`src/rtl/uart_tx_arbiter_pkg.sv`:
```
// Shared types for the UART transmit arbiter: byte type, FSM state, id width helper.
package Definitions_Package;

  typedef logic [7:0] word_lenght_t;

  typedef enum logic [1:0] {
    IDLE = 2'd0,
    LOAD = 2'd1,
    WAIT = 2'd2,
    GAP  = 2'd3
  } arb_state_t;

  // Index width for a requester count; a single requester still needs one bit.
  function automatic int id_width(input int n);
    return (n > 1) ? $clog2(n) : 1;
  endfunction

endpackage

```
`src/rtl/uart_tx_arbiter_rr_priority_sel.sv`:
```
// Round-robin pick: first set request found searching upward from last_grant+1, wrapping.
module rr_priority_sel
  import Definitions_Package::*;
#(
  parameter int NUM_REQ = 4
) (
  input  logic [NUM_REQ-1:0]            req,
  input  logic [id_width(NUM_REQ)-1:0]  last_grant,
  output logic [id_width(NUM_REQ)-1:0]  winner,
  output logic                          found
);

  localparam int IDW = id_width(NUM_REQ);

  // Walk offsets 1..NUM_REQ so the previous owner is the last one considered.
  always_comb begin
    int               idx;
    logic [IDW-1:0]   sel;
    winner = '0;
    found  = 1'b0;
    idx    = 0;
    sel    = '0;
    for (int i = 1; i <= NUM_REQ; i++) begin
      idx = (int'(last_grant) + i) % NUM_REQ;
      sel = IDW'(idx);
      if (!found && req[sel]) begin
        found  = 1'b1;
        winner = sel;
      end
    end
  end

endmodule

```
`src/rtl/uart_tx_arbiter.sv`:
```
// Shares one UART transmitter among NUM_REQ byte requesters. Round-robin grant,
// one-cycle load/ack, frame watchdog with sticky error, enforced idle gap.
module uart_tx_arbiter
  import Definitions_Package::*;
#(
  parameter int          NUM_REQ    = 4,
  parameter logic [15:0] TIMEOUT    = 16'd6000,
  parameter logic [7:0]  GAP_CYCLES = 8'd16
) (
  input  logic                              clk,
  input  logic                              rst,
  input  logic         [NUM_REQ-1:0]        req_valid,
  input  word_lenght_t [NUM_REQ-1:0]        req_data,
  output logic         [NUM_REQ-1:0]        req_ack,
  output word_lenght_t                      tx_data,
  output logic                              tx_load,
  input  logic                              tx_done,
  output logic         [id_width(NUM_REQ)-1:0] grant_id,
  output logic                              busy,
  input  logic                              err_clr,
  output logic                              timeout_err
);

  localparam int          IDW      = id_width(NUM_REQ);
  // Last timer value allowed to see tx_done; a zero setting degenerates to one cycle.
  localparam logic [15:0] TO_LAST  = (TIMEOUT == 16'd0) ? 16'd0 : TIMEOUT - 16'd1;
  localparam logic [7:0]  GAP_LAST = (GAP_CYCLES == 8'd0) ? 8'd0 : GAP_CYCLES - 8'd1;

  arb_state_t     state, state_nxt;
  logic [IDW-1:0] last_grant;
  logic [IDW-1:0] winner;
  logic           found;
  logic [15:0]    timer;
  logic [7:0]     gap_cnt;
  logic           timeout_hit;

  rr_priority_sel #(.NUM_REQ(NUM_REQ)) u_sel (
    .req        (req_valid),
    .last_grant (last_grant),
    .winner     (winner),
    .found      (found)
  );

  // tx_done on the final cycle still counts as a completed frame.
  assign timeout_hit = (state == WAIT) && !tx_done && (timer == TO_LAST);

  // State register.
  always_ff @(posedge clk or negedge rst) begin
    if (!rst) state <= IDLE;
    else      state <= state_nxt;
  end

  // Next state and decoded strobes; load/ack exist only in LOAD.
  always_comb begin
    state_nxt = state;
    tx_load   = 1'b0;
    req_ack   = '0;
    busy      = (state != IDLE);
    case (state)
      IDLE: if (found) state_nxt = LOAD;
      LOAD: begin
        tx_load           = 1'b1;
        req_ack[grant_id] = 1'b1;
        state_nxt         = WAIT;
      end
      WAIT: if (tx_done || timeout_hit) state_nxt = GAP;
      GAP:  if (gap_cnt == GAP_LAST) state_nxt = IDLE;
      default: state_nxt = IDLE;
    endcase
  end

  // Grant capture, round-robin pointer, and saturating frame/gap counters.
  always_ff @(posedge clk or negedge rst) begin
    if (!rst) begin
      grant_id   <= '0;
      tx_data    <= '0;
      last_grant <= IDW'(NUM_REQ - 1);
      timer      <= '0;
      gap_cnt    <= '0;
    end else begin
      if (state == IDLE && found) begin
        grant_id <= winner;
        tx_data  <= req_data[winner];
      end
      if (state == LOAD) begin
        last_grant <= grant_id;
        timer      <= '0;
      end else if (state == WAIT && timer != '1) begin
        timer <= timer + 16'd1;
      end
      if (state == WAIT)
        gap_cnt <= '0;
      else if (state == GAP && gap_cnt != '1)
        gap_cnt <= gap_cnt + 8'd1;
    end
  end

  // Sticky timeout flag; a new timeout beats a simultaneous clear.
  always_ff @(posedge clk or negedge rst) begin
    if (!rst)             timeout_err <= 1'b0;
    else if (timeout_hit) timeout_err <= 1'b1;
    else if (err_clr)     timeout_err <= 1'b0;
  end

endmodule

```
`config.mk`:
```
export PLATFORM = asap7
export DESIGN_NAME = uart_tx_arbiter
export DESIGN_NICKNAME = d
export VERILOG_FILES = /design/src/rtl/uart_tx_arbiter_pkg.sv /design/src/rtl/uart_tx_arbiter_rr_priority_sel.sv /design/src/rtl/uart_tx_arbiter.sv
export SDC_FILE = /design/constraint.sdc
export NUM_CORES = 1
export LEC_CHECK = 0
export BUFFER_PORTS_ARGS = -buffer_cell BUFx4_ASAP7_75t_R
export CORE_AREA = 1 1 10.2 14.9
export CORNER = TC
export DETAILED_ROUTE_END_ITERATION = 16
export DIE_AREA = 0 0 11.2 15.9
export GPL_ROUTABILITY_DRIVEN = 0
export SYNTH_ARGS = -nofsm -noshare
export SYNTH_HDL_FRONTEND = slang
export SYNTH_SLANG_ARGS = --single-unit
export TNS_END_PERCENT = 50
```
`constraint.sdc`:
```
# times in ps, capacitances in fF
create_clock -name clk -period 320 [get_ports clk]
set_input_delay 16 -clock clk [delete_from_list [all_inputs] [get_ports clk]]
set_output_delay 16 -clock clk [all_outputs]
set_load 2 [all_outputs]
```
==> results of run 1 <==
[kinds of logic (layout without fill, tap and decap cells)]
logic type,after synthesis,after routing,share of synthesized area [%]
compound gates,87,87,26.7
flops,39,39,40.5
xor+xnor,4,4,1.80
buf+inv,51,131,7.31
simple gates,91,91,23.6
other cells,1,39,0.120
[critical path: stages, from the launching register on]
cell,delay (ps)
DFFASRHQNx1,78
OR5x1,61
OR4x1,53
OAI22x1,46
AO21x1,28
OA21x2,20
[placed cells by master (no fill, tap or decap), drive strengths merged]
cell type  instances
OAI22              2
INV               41
XNOR2              4
AOI21              4
AOI221             1
AND5               4
OR3               14
AO221             12
AND4               2
DFFASRHQN         39
AND2              18
OAI21              5
OR4                7
OR5                5
TIEHI             39
BUF               90
OA211             21
AO32               2
NOR3               1
OR2                9
NAND2             10
AOI211             1
AO21              30
NOR2              10
AND3              11
OA21               9
[area by class of cell]
cell class / instances / area (sq um) / share of cell area (%)
clock buffers: 7 / 0.889 / 1.81
clock inverters: 1 / 0.0729 / 0.148
inverters: 40 / 1.76 / 3.59
multi-input cells: 182 / 19.0 / 38.7
flip-flops and latches: 39 / 14.8 / 30.1
well taps: 102 / 2.97 / 6.05
tie cells: 39 / 1.71 / 3.47
repair buffers: 83 / 7.96 / 16.2
[how the worst max path moves through the flow]
stage | startpoint | to | slack, ps | cells after the start
after floorplan | timer[3]$_DFFE_PN0P_ | timer[12]$_DFFE_PN0P_ | 26 | 6
after global placement | timer[8]$_DFFE_PN0P_ | timer[5]$_DFFE_PN0P_ | 28 | 5
after detailed placement | timer[8]$_DFFE_PN0P_ | timer[8]$_DFFE_PN0P_ | 24 | 5
after CTS | state[0]$_DFFE_PN0P_ | req_ack[3] | 2 | 6
after global routing | timer[8]$_DFFE_PN0P_ | timer[4]$_DFFE_PN0P_ | 10 | 5
final | timer[8]$_DFFE_PN0P_ | timer[5]$_DFFE_PN0P_ | 16 | 5
[report_power, final]
group	leakage, nW	switching (W)	internal, W
Sequential	6.10	0.0000275	0.000163
Combinational	29.7	0.000194	0.000211
Clock	1.22	0.0000497	0.0000530
Total	37.0	0.000271	0.000427
[sequential cells by signal, summed over array words and instances (netlist names)]
register / flops
tx_data: 8
gap_cnt: 8
grant_id: 2
timer: 16
timeout_err: 1
last_grant: 2
state: 2
[per-stage QoR]
stage | instances | hold slack, ps | utilization (%) | instance area, sq um
3_5_place_dp | 475 | 34.3 | 37.8 | 47.4
5_1_grt | 493 | 2.94 | 39.1 | 49.2
6_report | 493 | 6.34 | 39.1 | 49.2
4_1_cts | 491 | 5.19 | 39.0 | 49.0
3_3_place_gp | 475 | 33.9 | 37.8 | 47.4
2_1_floorplan | 311 | -10.7 | - | 38.2
[routing by layer]
metal,global-route usage (%),share of wire (%),up-vias
M7,0,0,-
M6,0,0,0
M5,2.03,4.3,0
M4,2.13,9.2,31
M3,13.0,52,162
M2,11.5,34,1661
M1,-,-,1172
[repair_timing]
item,CTS,global route
hold endpoints to repair,40,0
hold buffers,8,0
endpoints found under the setup margin,0,1
setup buffers,0,2
gates resized for setup,0,0
==> results.py, run 1 <==
metrics = {
    "status": {
        "outcome": "completed",
    },
    "die": {
        "num_rows": 51,
        "initial_utilization_pct": 29.1,
        "die_h_um": 15.9,
        "floorplan.die_area_sq_um": 178,
        "core-area_sq_um": 126,
        "io_pins": 57,
        "die_x_um": 11.2,
    },
    "power_and_ir_drop": {
        "vdd_ir_drop_max_mv": 3.06,
        "power_w": 0.000698,
        "power_density_nw_per_um2": 14200,
        "p_leak_nw": 37.0,
    },
    "clocking": {
        "insertion_delay_ps": 56,
        "clock_sinks": 39,
        "cts_root_buf": "BUFx4",
        "path_clk_slew_ps": 24,
        "clk_path_buf_depth": 2,
        "cts_buffers": 5,
        "cts_tree": "done",
        "h-tree-depth": 2,
    },
    "setup_path": {
        "rr_endpoint": "timer[5]$_DFFE_PN0P_",
        "start_kind": "flop",
        "rrSetupSlack_ps": 16,
        "worstPathArrival_ps": 344,
        "timing.rr.start": "timer[8]$_DFFE_PN0P_",
        "cp_max_fo": 8,
        "endpoint_kind": "flop",
        "worstSetupPathType": "reg -> reg",
        "r2r_cells": 5,
        "cp.required_ps": 360,
    },
    "sta": {
        "maxSlewViolCount": 0,
        "fin_setup_tns_ps": 0,
        "hold_viol": 0,
        "finalCritPeriodShare_pct": 95.1,
        "tightest_slew_ps": 170,
        "setup_ws_ps": 15.7,
        "timing.fmax_ghz": 3.29,
        "fin_skew_ps": 3.05,
        "max-slew-margin-rel_pct": 46.8,
        "rsz0062_at_grt": "false",
        "setup_viol": 0,
        "period_needed_ps": 304,
    },
    "synth": {
        "synthTopCellsByCount": "DFFASRHQNx1 (39), INVx1 (39), AO21x1 (27)",
        "netlist.top_cell.by_area": "DFFASRHQNx1",
        "yosysSeqAreaShare_pct": 40.5,
        "synthesis.area_sq_um": 36.5,
        "synth.area.top_cells": "DFFASRHQNx1 (40%), OA211x2 (6.7%), AO21x1 (6.5%)",
        "synth_top_area_share_pct": 40.5,
        "async_reset_ff_share_pct": 100,
        "ys_types": 35,
        "ys_warn_count": 1,
        "ys_ff_latch": 39,
        "avgSynthCellArea_sq_um": 0.134,
        "syn-instance-count": 273,
        "synth_ff_type": "DFFASRHQNx1",
    },
    "global_route": {
        "grt_use_total_pct": 5.94,
        "first_global_vias": 2873,
        "grt-ovfl-total": 0,
        "grt_max_degree": 38,
        "grt_pass1_wl_um": 1350,
    },
    "job": {
        "cap_violations": 0,
    },
    "routing": {
        "routed_via_density": 6.14,
        "wl_m2_um": 286,
        "initialDrtViolationCount": 66,
        "dr_wl_m4_um": 77,
        "wl_per_cell_um": 1.70,
        "m3WireLength_um": 436,
        "dr.pass1.iters": 4,
        "wirelength_um": 837,
        "vias": 3026,
        "ant_nets": 0,
        "drc": 0,
    },
    "hold_path": {
        "hold_path_startpoint": "req_data[10]",
        "worstHoldPathCells": 3,
        "worstHoldEndpoint": "tx_data[2]$_DFFE_PN0P_",
        "hold_path.class": "in -> reg",
    },
    "layout": {
        "drive_gt1_share_pct": 40.2,
        "fillCellCount": 609,
        "area_growth_pct": 34.7,
        "antenna_cells": 0,
        "nNetsFinal": 430,
    },
    "place": {
        "port-buffer-count": 56,
        "dp_hpwl_um": 655,
        "preCtsSetupSlack_ps": 24.3,
    },
}
Power figures use the tool's default switching activity.
==> run 2, diff against run 1 <==
- BUFFER_PORTS_ARGS: -buffer_cell BUFx4_ASAP7_75t_R -> -buffer_cell BUFx2_ASAP7_75t_R
- CORE_AREA: 1 1 10.2 14.9 -> 1.5 1.5 8.2 11.7
- DIE_AREA: 0 0 11.2 15.9 -> 0 0 9.7 13.2
- PLACE_DENSITY: default -> 0.81
==> results.py, run 2 (synthesized netlist as in run 1, its figures left out) <==
metrics = {
    "clocking": {
        "clock_sinks": 39,
        "cts_root_buf": "BUFx2",
        "clk_path_buf_depth": 2,
        "post_cts_resized": 0,
        "cts_buffers": 5,
        "h-tree-depth": 2,
        "cts_tree": "done",
        "path_clk_slew_ps": 36,
        "insertion_delay_ps": 55,
    },
    "hold_path": {
        "hold_path.class": "in -> async",
    },
    "layout": {
        "top_register": "timer",
        "layout_common_cells": "BUFx2 (81), INVx1 (39), DFFASRHQNx1 (39), TIEHIx1 (39), AO21x1 (27)",
        "fin_cells": 475,
        "largest_register_ff_count": 16,
        "reg.largest.list": "timer (16), gap_cnt (8), tx_data (8)",
        "drive_gt1_share_pct": 41.6,
        "antenna_cells": 0,
        "area_growth_pct": 29.5,
        "final_common_cell": "BUFx2",
        "nNetsFinal": 440,
        "postLayoutCellArea_sq_um": 47.3,
    },
    "routing": {
        "vias": 3036,
        "wirelength_um": 804,
        "wl_per_cell_um": 1.69,
        "initialDrtViolationCount": 49,
        "routed_via_density": 6.39,
        "dr.pass1.iters": 4,
        "drc": 0,
        "ant_nets": 0,
    },
    "die": {
        "num_rows": 37,
        "die_h_um": 13.2,
        "io_pins": 57,
        "initial_utilization_pct": 55.0,
        "core-area_sq_um": 66.4,
        "die_x_um": 9.70,
        "floorplan.die_area_sq_um": 128,
    },
    "setup_path": {
        "worstPathArrival_ps": 345,
        "slowest_delay_ps": 77,
        "start_kind": "flop",
        "cp_common_cell": "OR5x1",
        "r2r_cells": 6,
        "critical_path_buf_inv_count": 2,
        "crit_start": "timer[4]$_DFFE_PN0P_",
        "rrSetupSlack_ps": 14,
        "endpoint_kind": "flop",
        "cp.required_ps": 359,
        "cp_max_fo": 6,
        "worstSetupPathType": "reg -> reg",
        "timing.rr.start": "timer[4]$_DFFE_PN0P_",
        "crit_family": "simple AND/OR/NAND/NOR gates",
        "crit_chain": "OR5x1 > BUFx3 > OR2x4 > OR5x1 > AO221x1 > INVx1",
        "rr_endpoint": "timer[10]$_DFFE_PN0P_",
        "slowest_stage": "DFFASRHQNx1",
    },
    "sta": {
        "setup_viol": 0,
        "tightest_slew_ps": 169,
        "hold_viol": 0,
        "fin_setup_tns_ps": 0,
        "fin_skew_ps": 5.16,
        "maxSlewViolCount": 0,
        "rsz0062_at_grt": "false",
        "max-slew-margin-rel_pct": 47.2,
        "timing.fmax_ghz": 3.26,
        "finalCritPeriodShare_pct": 95.8,
        "holdWs_ps": 2.16,
        "period_needed_ps": 306,
    },
    "global_route": {
        "first_global_vias": 2840,
        "grt_max_degree": 40,
        "grt_pass1_wl_um": 1300,
        "grt_use_total_pct": 7.56,
        "grt-ovfl-total": 0,
    },
    "place": {
        "dp_cells": 445,
        "port-buffer-count": 56,
        "dpl-instance-area_sq_um": 44.8,
        "dp_hpwl_um": 621,
    },
    "power_and_ir_drop": {
        "p_leak_nw": 34.2,
        "power_density_nw_per_um2": 14200,
        "vdd_ir_drop_max_mv": 3.48,
    },
    "job": {
        "cap_violations": 0,
    },
    "status": {
        "outcome": "completed",
    },
}
[run 2: cell types whose count changed in the layout (fill, tap and decap cells not counted), sizes merged]
cell	previous run	this run
BUF	90	100
[run 2: worst max path at each step]
stage | to | cells after the start
floorplan | timer[12]$_DFFE_PN0P_ | 6
global placement | timer[10]$_DFFE_PN0P_ | 6
detailed placement | timer[10]$_DFFE_PN0P_ | 6
CTS | req_ack[3] | 6
global route | timer[10]$_DFFE_PN0P_ | 6
finish | timer[10]$_DFFE_PN0P_ | 6
[run 2: routing by layer]
metal	routed length (um)	track usage [%]	part of all wire [%]
M6	0	0	0
M3	420	16.8	52
M7	0	0	0
M4	101	3.87	13
M2	259	13.6	32
M5	23	2.44	2.9
[run 2: final cells by class]
cell class | instances | area (sq um)
multi-input cells | 182 | 19.0
clock buffers | 7 | 0.744
flip-flops and latches | 39 | 14.8
clock inverters | 1 | 0.0729
repair buffers | 93 | 7.03
tie cells | 39 | 1.71
well taps | 74 | 2.16
inverters | 40 | 1.76
fillers | 371 | 19.1
[run 2: what timing repair did]
action	4_1_cts	5_1_grt
setup endpoints to repair	0	1
hold endpoints to repair	46	2
setup buffers	0	2
hold buffers	18	2
[run 2: stage by stage]
stage	setup WS (ps)	util (%)	power (W)
after floorplan	25.8	-	0.000484
after global placement	26.7	67.5	0.000560
after detailed placement	25.2	67.5	0.000564
after CTS	7.07	70.8	0.000665
after global routing	6.29	71.2	0.000699
final	13.5	71.2	0.000670
[run 2: power breakdown]
part | leakage, nW | switching [W] | internal, W
Sequential | 6.10 | 0.0000236 | 0.000163
Clock | 0.964 | 0.0000474 | 0.0000406
Combinational | 27.2 | 0.000198 | 0.000198
==> run 3, diff against run 2 <==
- CORE_AREA: 1.5 1.5 8.2 11.7 -> 1 1 7.7 11.2
- CTS_BUF_LIST: default -> BUFx8_ASAP7_75t_R
- DIE_AREA: 0 0 9.7 13.2 -> 0 0 8.7 12.2
==> results.py, run 3 (synthesized netlist as in run 1, its figures left out) <==
metrics = {
    "status": {
        "outcome": "completed",
    },
    "layout": {
        "final_common_cell": "BUFx2",
        "drive_gt1_share_pct": 38.5,
        "area_growth_pct": 26.6,
        "postLayoutCellArea_sq_um": 46.2,
        "antenna_cells": 0,
        "nNetsFinal": 421,
        "layout_common_cells": "BUFx2 (60), INVx1 (40), DFFASRHQNx1 (39), TIEHIx1 (39), AO21x1 (27)",
        "reg.largest.list": "timer (16), gap_cnt (8), tx_data (8)",
        "largest_register_ff_count": 16,
        "utilization_pct": 69.7,
        "top_register": "timer",
    },
    "global_route": {
        "grtUsagem3_pct": 21.4,
        "busiest_layer": "M3",
        "grt.m4_usage_pct": 4.46,
        "grt_use_total_pct": 9.42,
        "gr-usage-m2_pct": 17.1,
        "grt_max_degree": 40,
        "grt-ovfl-total": 0,
        "grt_pass1_wl_um": 1300,
        "first_global_vias": 2932,
    },
    "routing": {
        "drc": 0,
        "wirelength_um": 769,
        "routed_via_density": 6.39,
        "initialDrtViolationCount": 69,
        "vias": 2913,
        "wl_per_cell_um": 1.69,
        "dr.pass1.iters": 3,
        "ant_nets": 0,
    },
    "clocking": {
        "clk_path_buf_depth": 2,
        "post_cts_resized": 0,
        "path_clk_slew_ps": 16,
        "h-tree-depth": 2,
        "cts_tree": "done",
        "cts_root_buf": "BUFx8",
        "cts_buffers": 5,
        "clock_sinks": 39,
        "insertion_delay_ps": 48,
    },
    "power_and_ir_drop": {
        "power_density_nw_per_um2": 14700,
        "vdd_ir_drop_max_mv": 3.18,
        "p_leak_nw": 33.3,
    },
    "sta": {
        "setup_viol": 0,
        "timing.fmax_ghz": 3.22,
        "period_needed_ps": 311,
        "fin_setup_tns_ps": 0,
        "hold_viol": 0,
        "holdWs_ps": 9.41,
        "rsz0062_at_grt": "false",
        "max-slew-margin-rel_pct": 42.4,
        "finalCritPeriodShare_pct": 97.2,
        "tightest_slew_ps": 184,
        "maxSlewViolCount": 0,
        "setup_ws_ps": 9.04,
        "fin_skew_ps": 2.18,
    },
    "die": {
        "core-area_sq_um": 66.4,
        "die_x_um": 8.70,
        "die_h_um": 12.2,
        "initial_utilization_pct": 55.0,
        "io_pins": 57,
        "floorplan.die_area_sq_um": 106,
        "num_rows": 37,
    },
    "hold_path": {
        "hold_path.class": "in -> reg",
        "hold_path_startpoint": "req_data[15]",
        "worstHoldPathCells": 3,
        "worstHoldEndpoint": "tx_data[7]$_DFFE_PN0P_",
    },
    "place": {
        "dp_hpwl_um": 607,
        "dpl-instance-area_sq_um": 44.7,
        "preCtsSetupSlack_ps": 15.2,
        "port-buffer-count": 56,
    },
    "setup_path": {
        "endpoint_kind": "flop",
        "start_kind": "flop",
        "cp.required_ps": 351,
        "r2r_cells": 5,
        "critical_path_buf_inv_count": 0,
        "timing.rr.start": "timer[1]$_DFFE_PN0P_",
        "rr_endpoint": "timer[5]$_DFFE_PN0P_",
        "slowest_stage": "DFFASRHQNx1",
        "worstSetupPathType": "reg -> reg",
        "slowest_delay_ps": 77,
        "crit_family": "simple AND/OR/NAND/NOR gates",
        "worstPathArrival_ps": 342,
        "cp_max_fo": 8,
        "rrSetupSlack_ps": 9,
        "crit_chain": "OR5x1 > OR4x1 > OAI22x1 > AO21x1 > OA21x2",
    },
    "job": {
        "cap_violations": 0,
    },
}
[run 3: changes by cell type in the layout (fill, tap and decap cells not counted)]
cell	before	now
BUFx10	1	0
BUFx2	81	60
BUFx3	17	14
BUFx8	1	6
INVx1	39	40
INVx3	1	0
INVx5	0	1
[run 3: worst max path at each step]
stage,start,endpoint,depth (start not counted)
global placement,timer[1]$_DFFE_PN0P_,timer[5]$_DFFE_PN0P_,5
CTS,timer[1]$_DFFE_PN0P_,timer[5]$_DFFE_PN0P_,5
floorplan,timer[3]$_DFFE_PN0P_,timer[12]$_DFFE_PN0P_,6
detailed placement,timer[1]$_DFFE_PN0P_,timer[5]$_DFFE_PN0P_,5
finish,timer[1]$_DFFE_PN0P_,timer[5]$_DFFE_PN0P_,5
global route,timer[1]$_DFFE_PN0P_,timer[5]$_DFFE_PN0P_,5
[run 3: stage by stage]
step / power, W / instances
floorplan: 0.000484 / 311
detailed placement: 0.000564 / 444
global placement: 0.000561 / 444
global route: 0.000709 / 456
CTS: 0.000683 / 456
finish: 0.000680 / 456
[run 3: timing repair]
action,4_1_cts,5_1_grt
setup buffers,0,0
endpoints found under the hold margin,8,0
hold buffers,4,0
[run 3: report_power, final]
part,total [W],switching (W),internal (W)
Combinational,0.000368,0.000186,0.000182
Sequential,0.000195,0.0000304,0.000164
Clock,0.000117,0.0000511,0.0000662
Total,0.000680,0.000268,0.000412
[run 3: worst reg2reg max path: stages (launching register included)]
cell	delay [ps]
DFFASRHQNx1	77
OR5x1	68
OR4x1	53
OAI22x1	46
AO21x1	29
OA21x2	21
[run 3: area by class of cell]
class | instances | area [sq um]
multi-input cells | 182 | 19.0
well taps | 74 | 2.16
inverters | 40 | 1.76
clock buffers | 6 | 1.05
fillers | 386 | 20.1
repair buffers | 74 | 5.60
tie cells | 39 | 1.71
flip-flops and latches | 39 | 14.8
clock inverters | 2 | 0.146
[run 3: metal layers]
layer  wire, um  vias up
M5           18        0
M2          249     1580
M7            0        -
M3          422      161
M1            -     1153
M4           78       19
M6            0        0
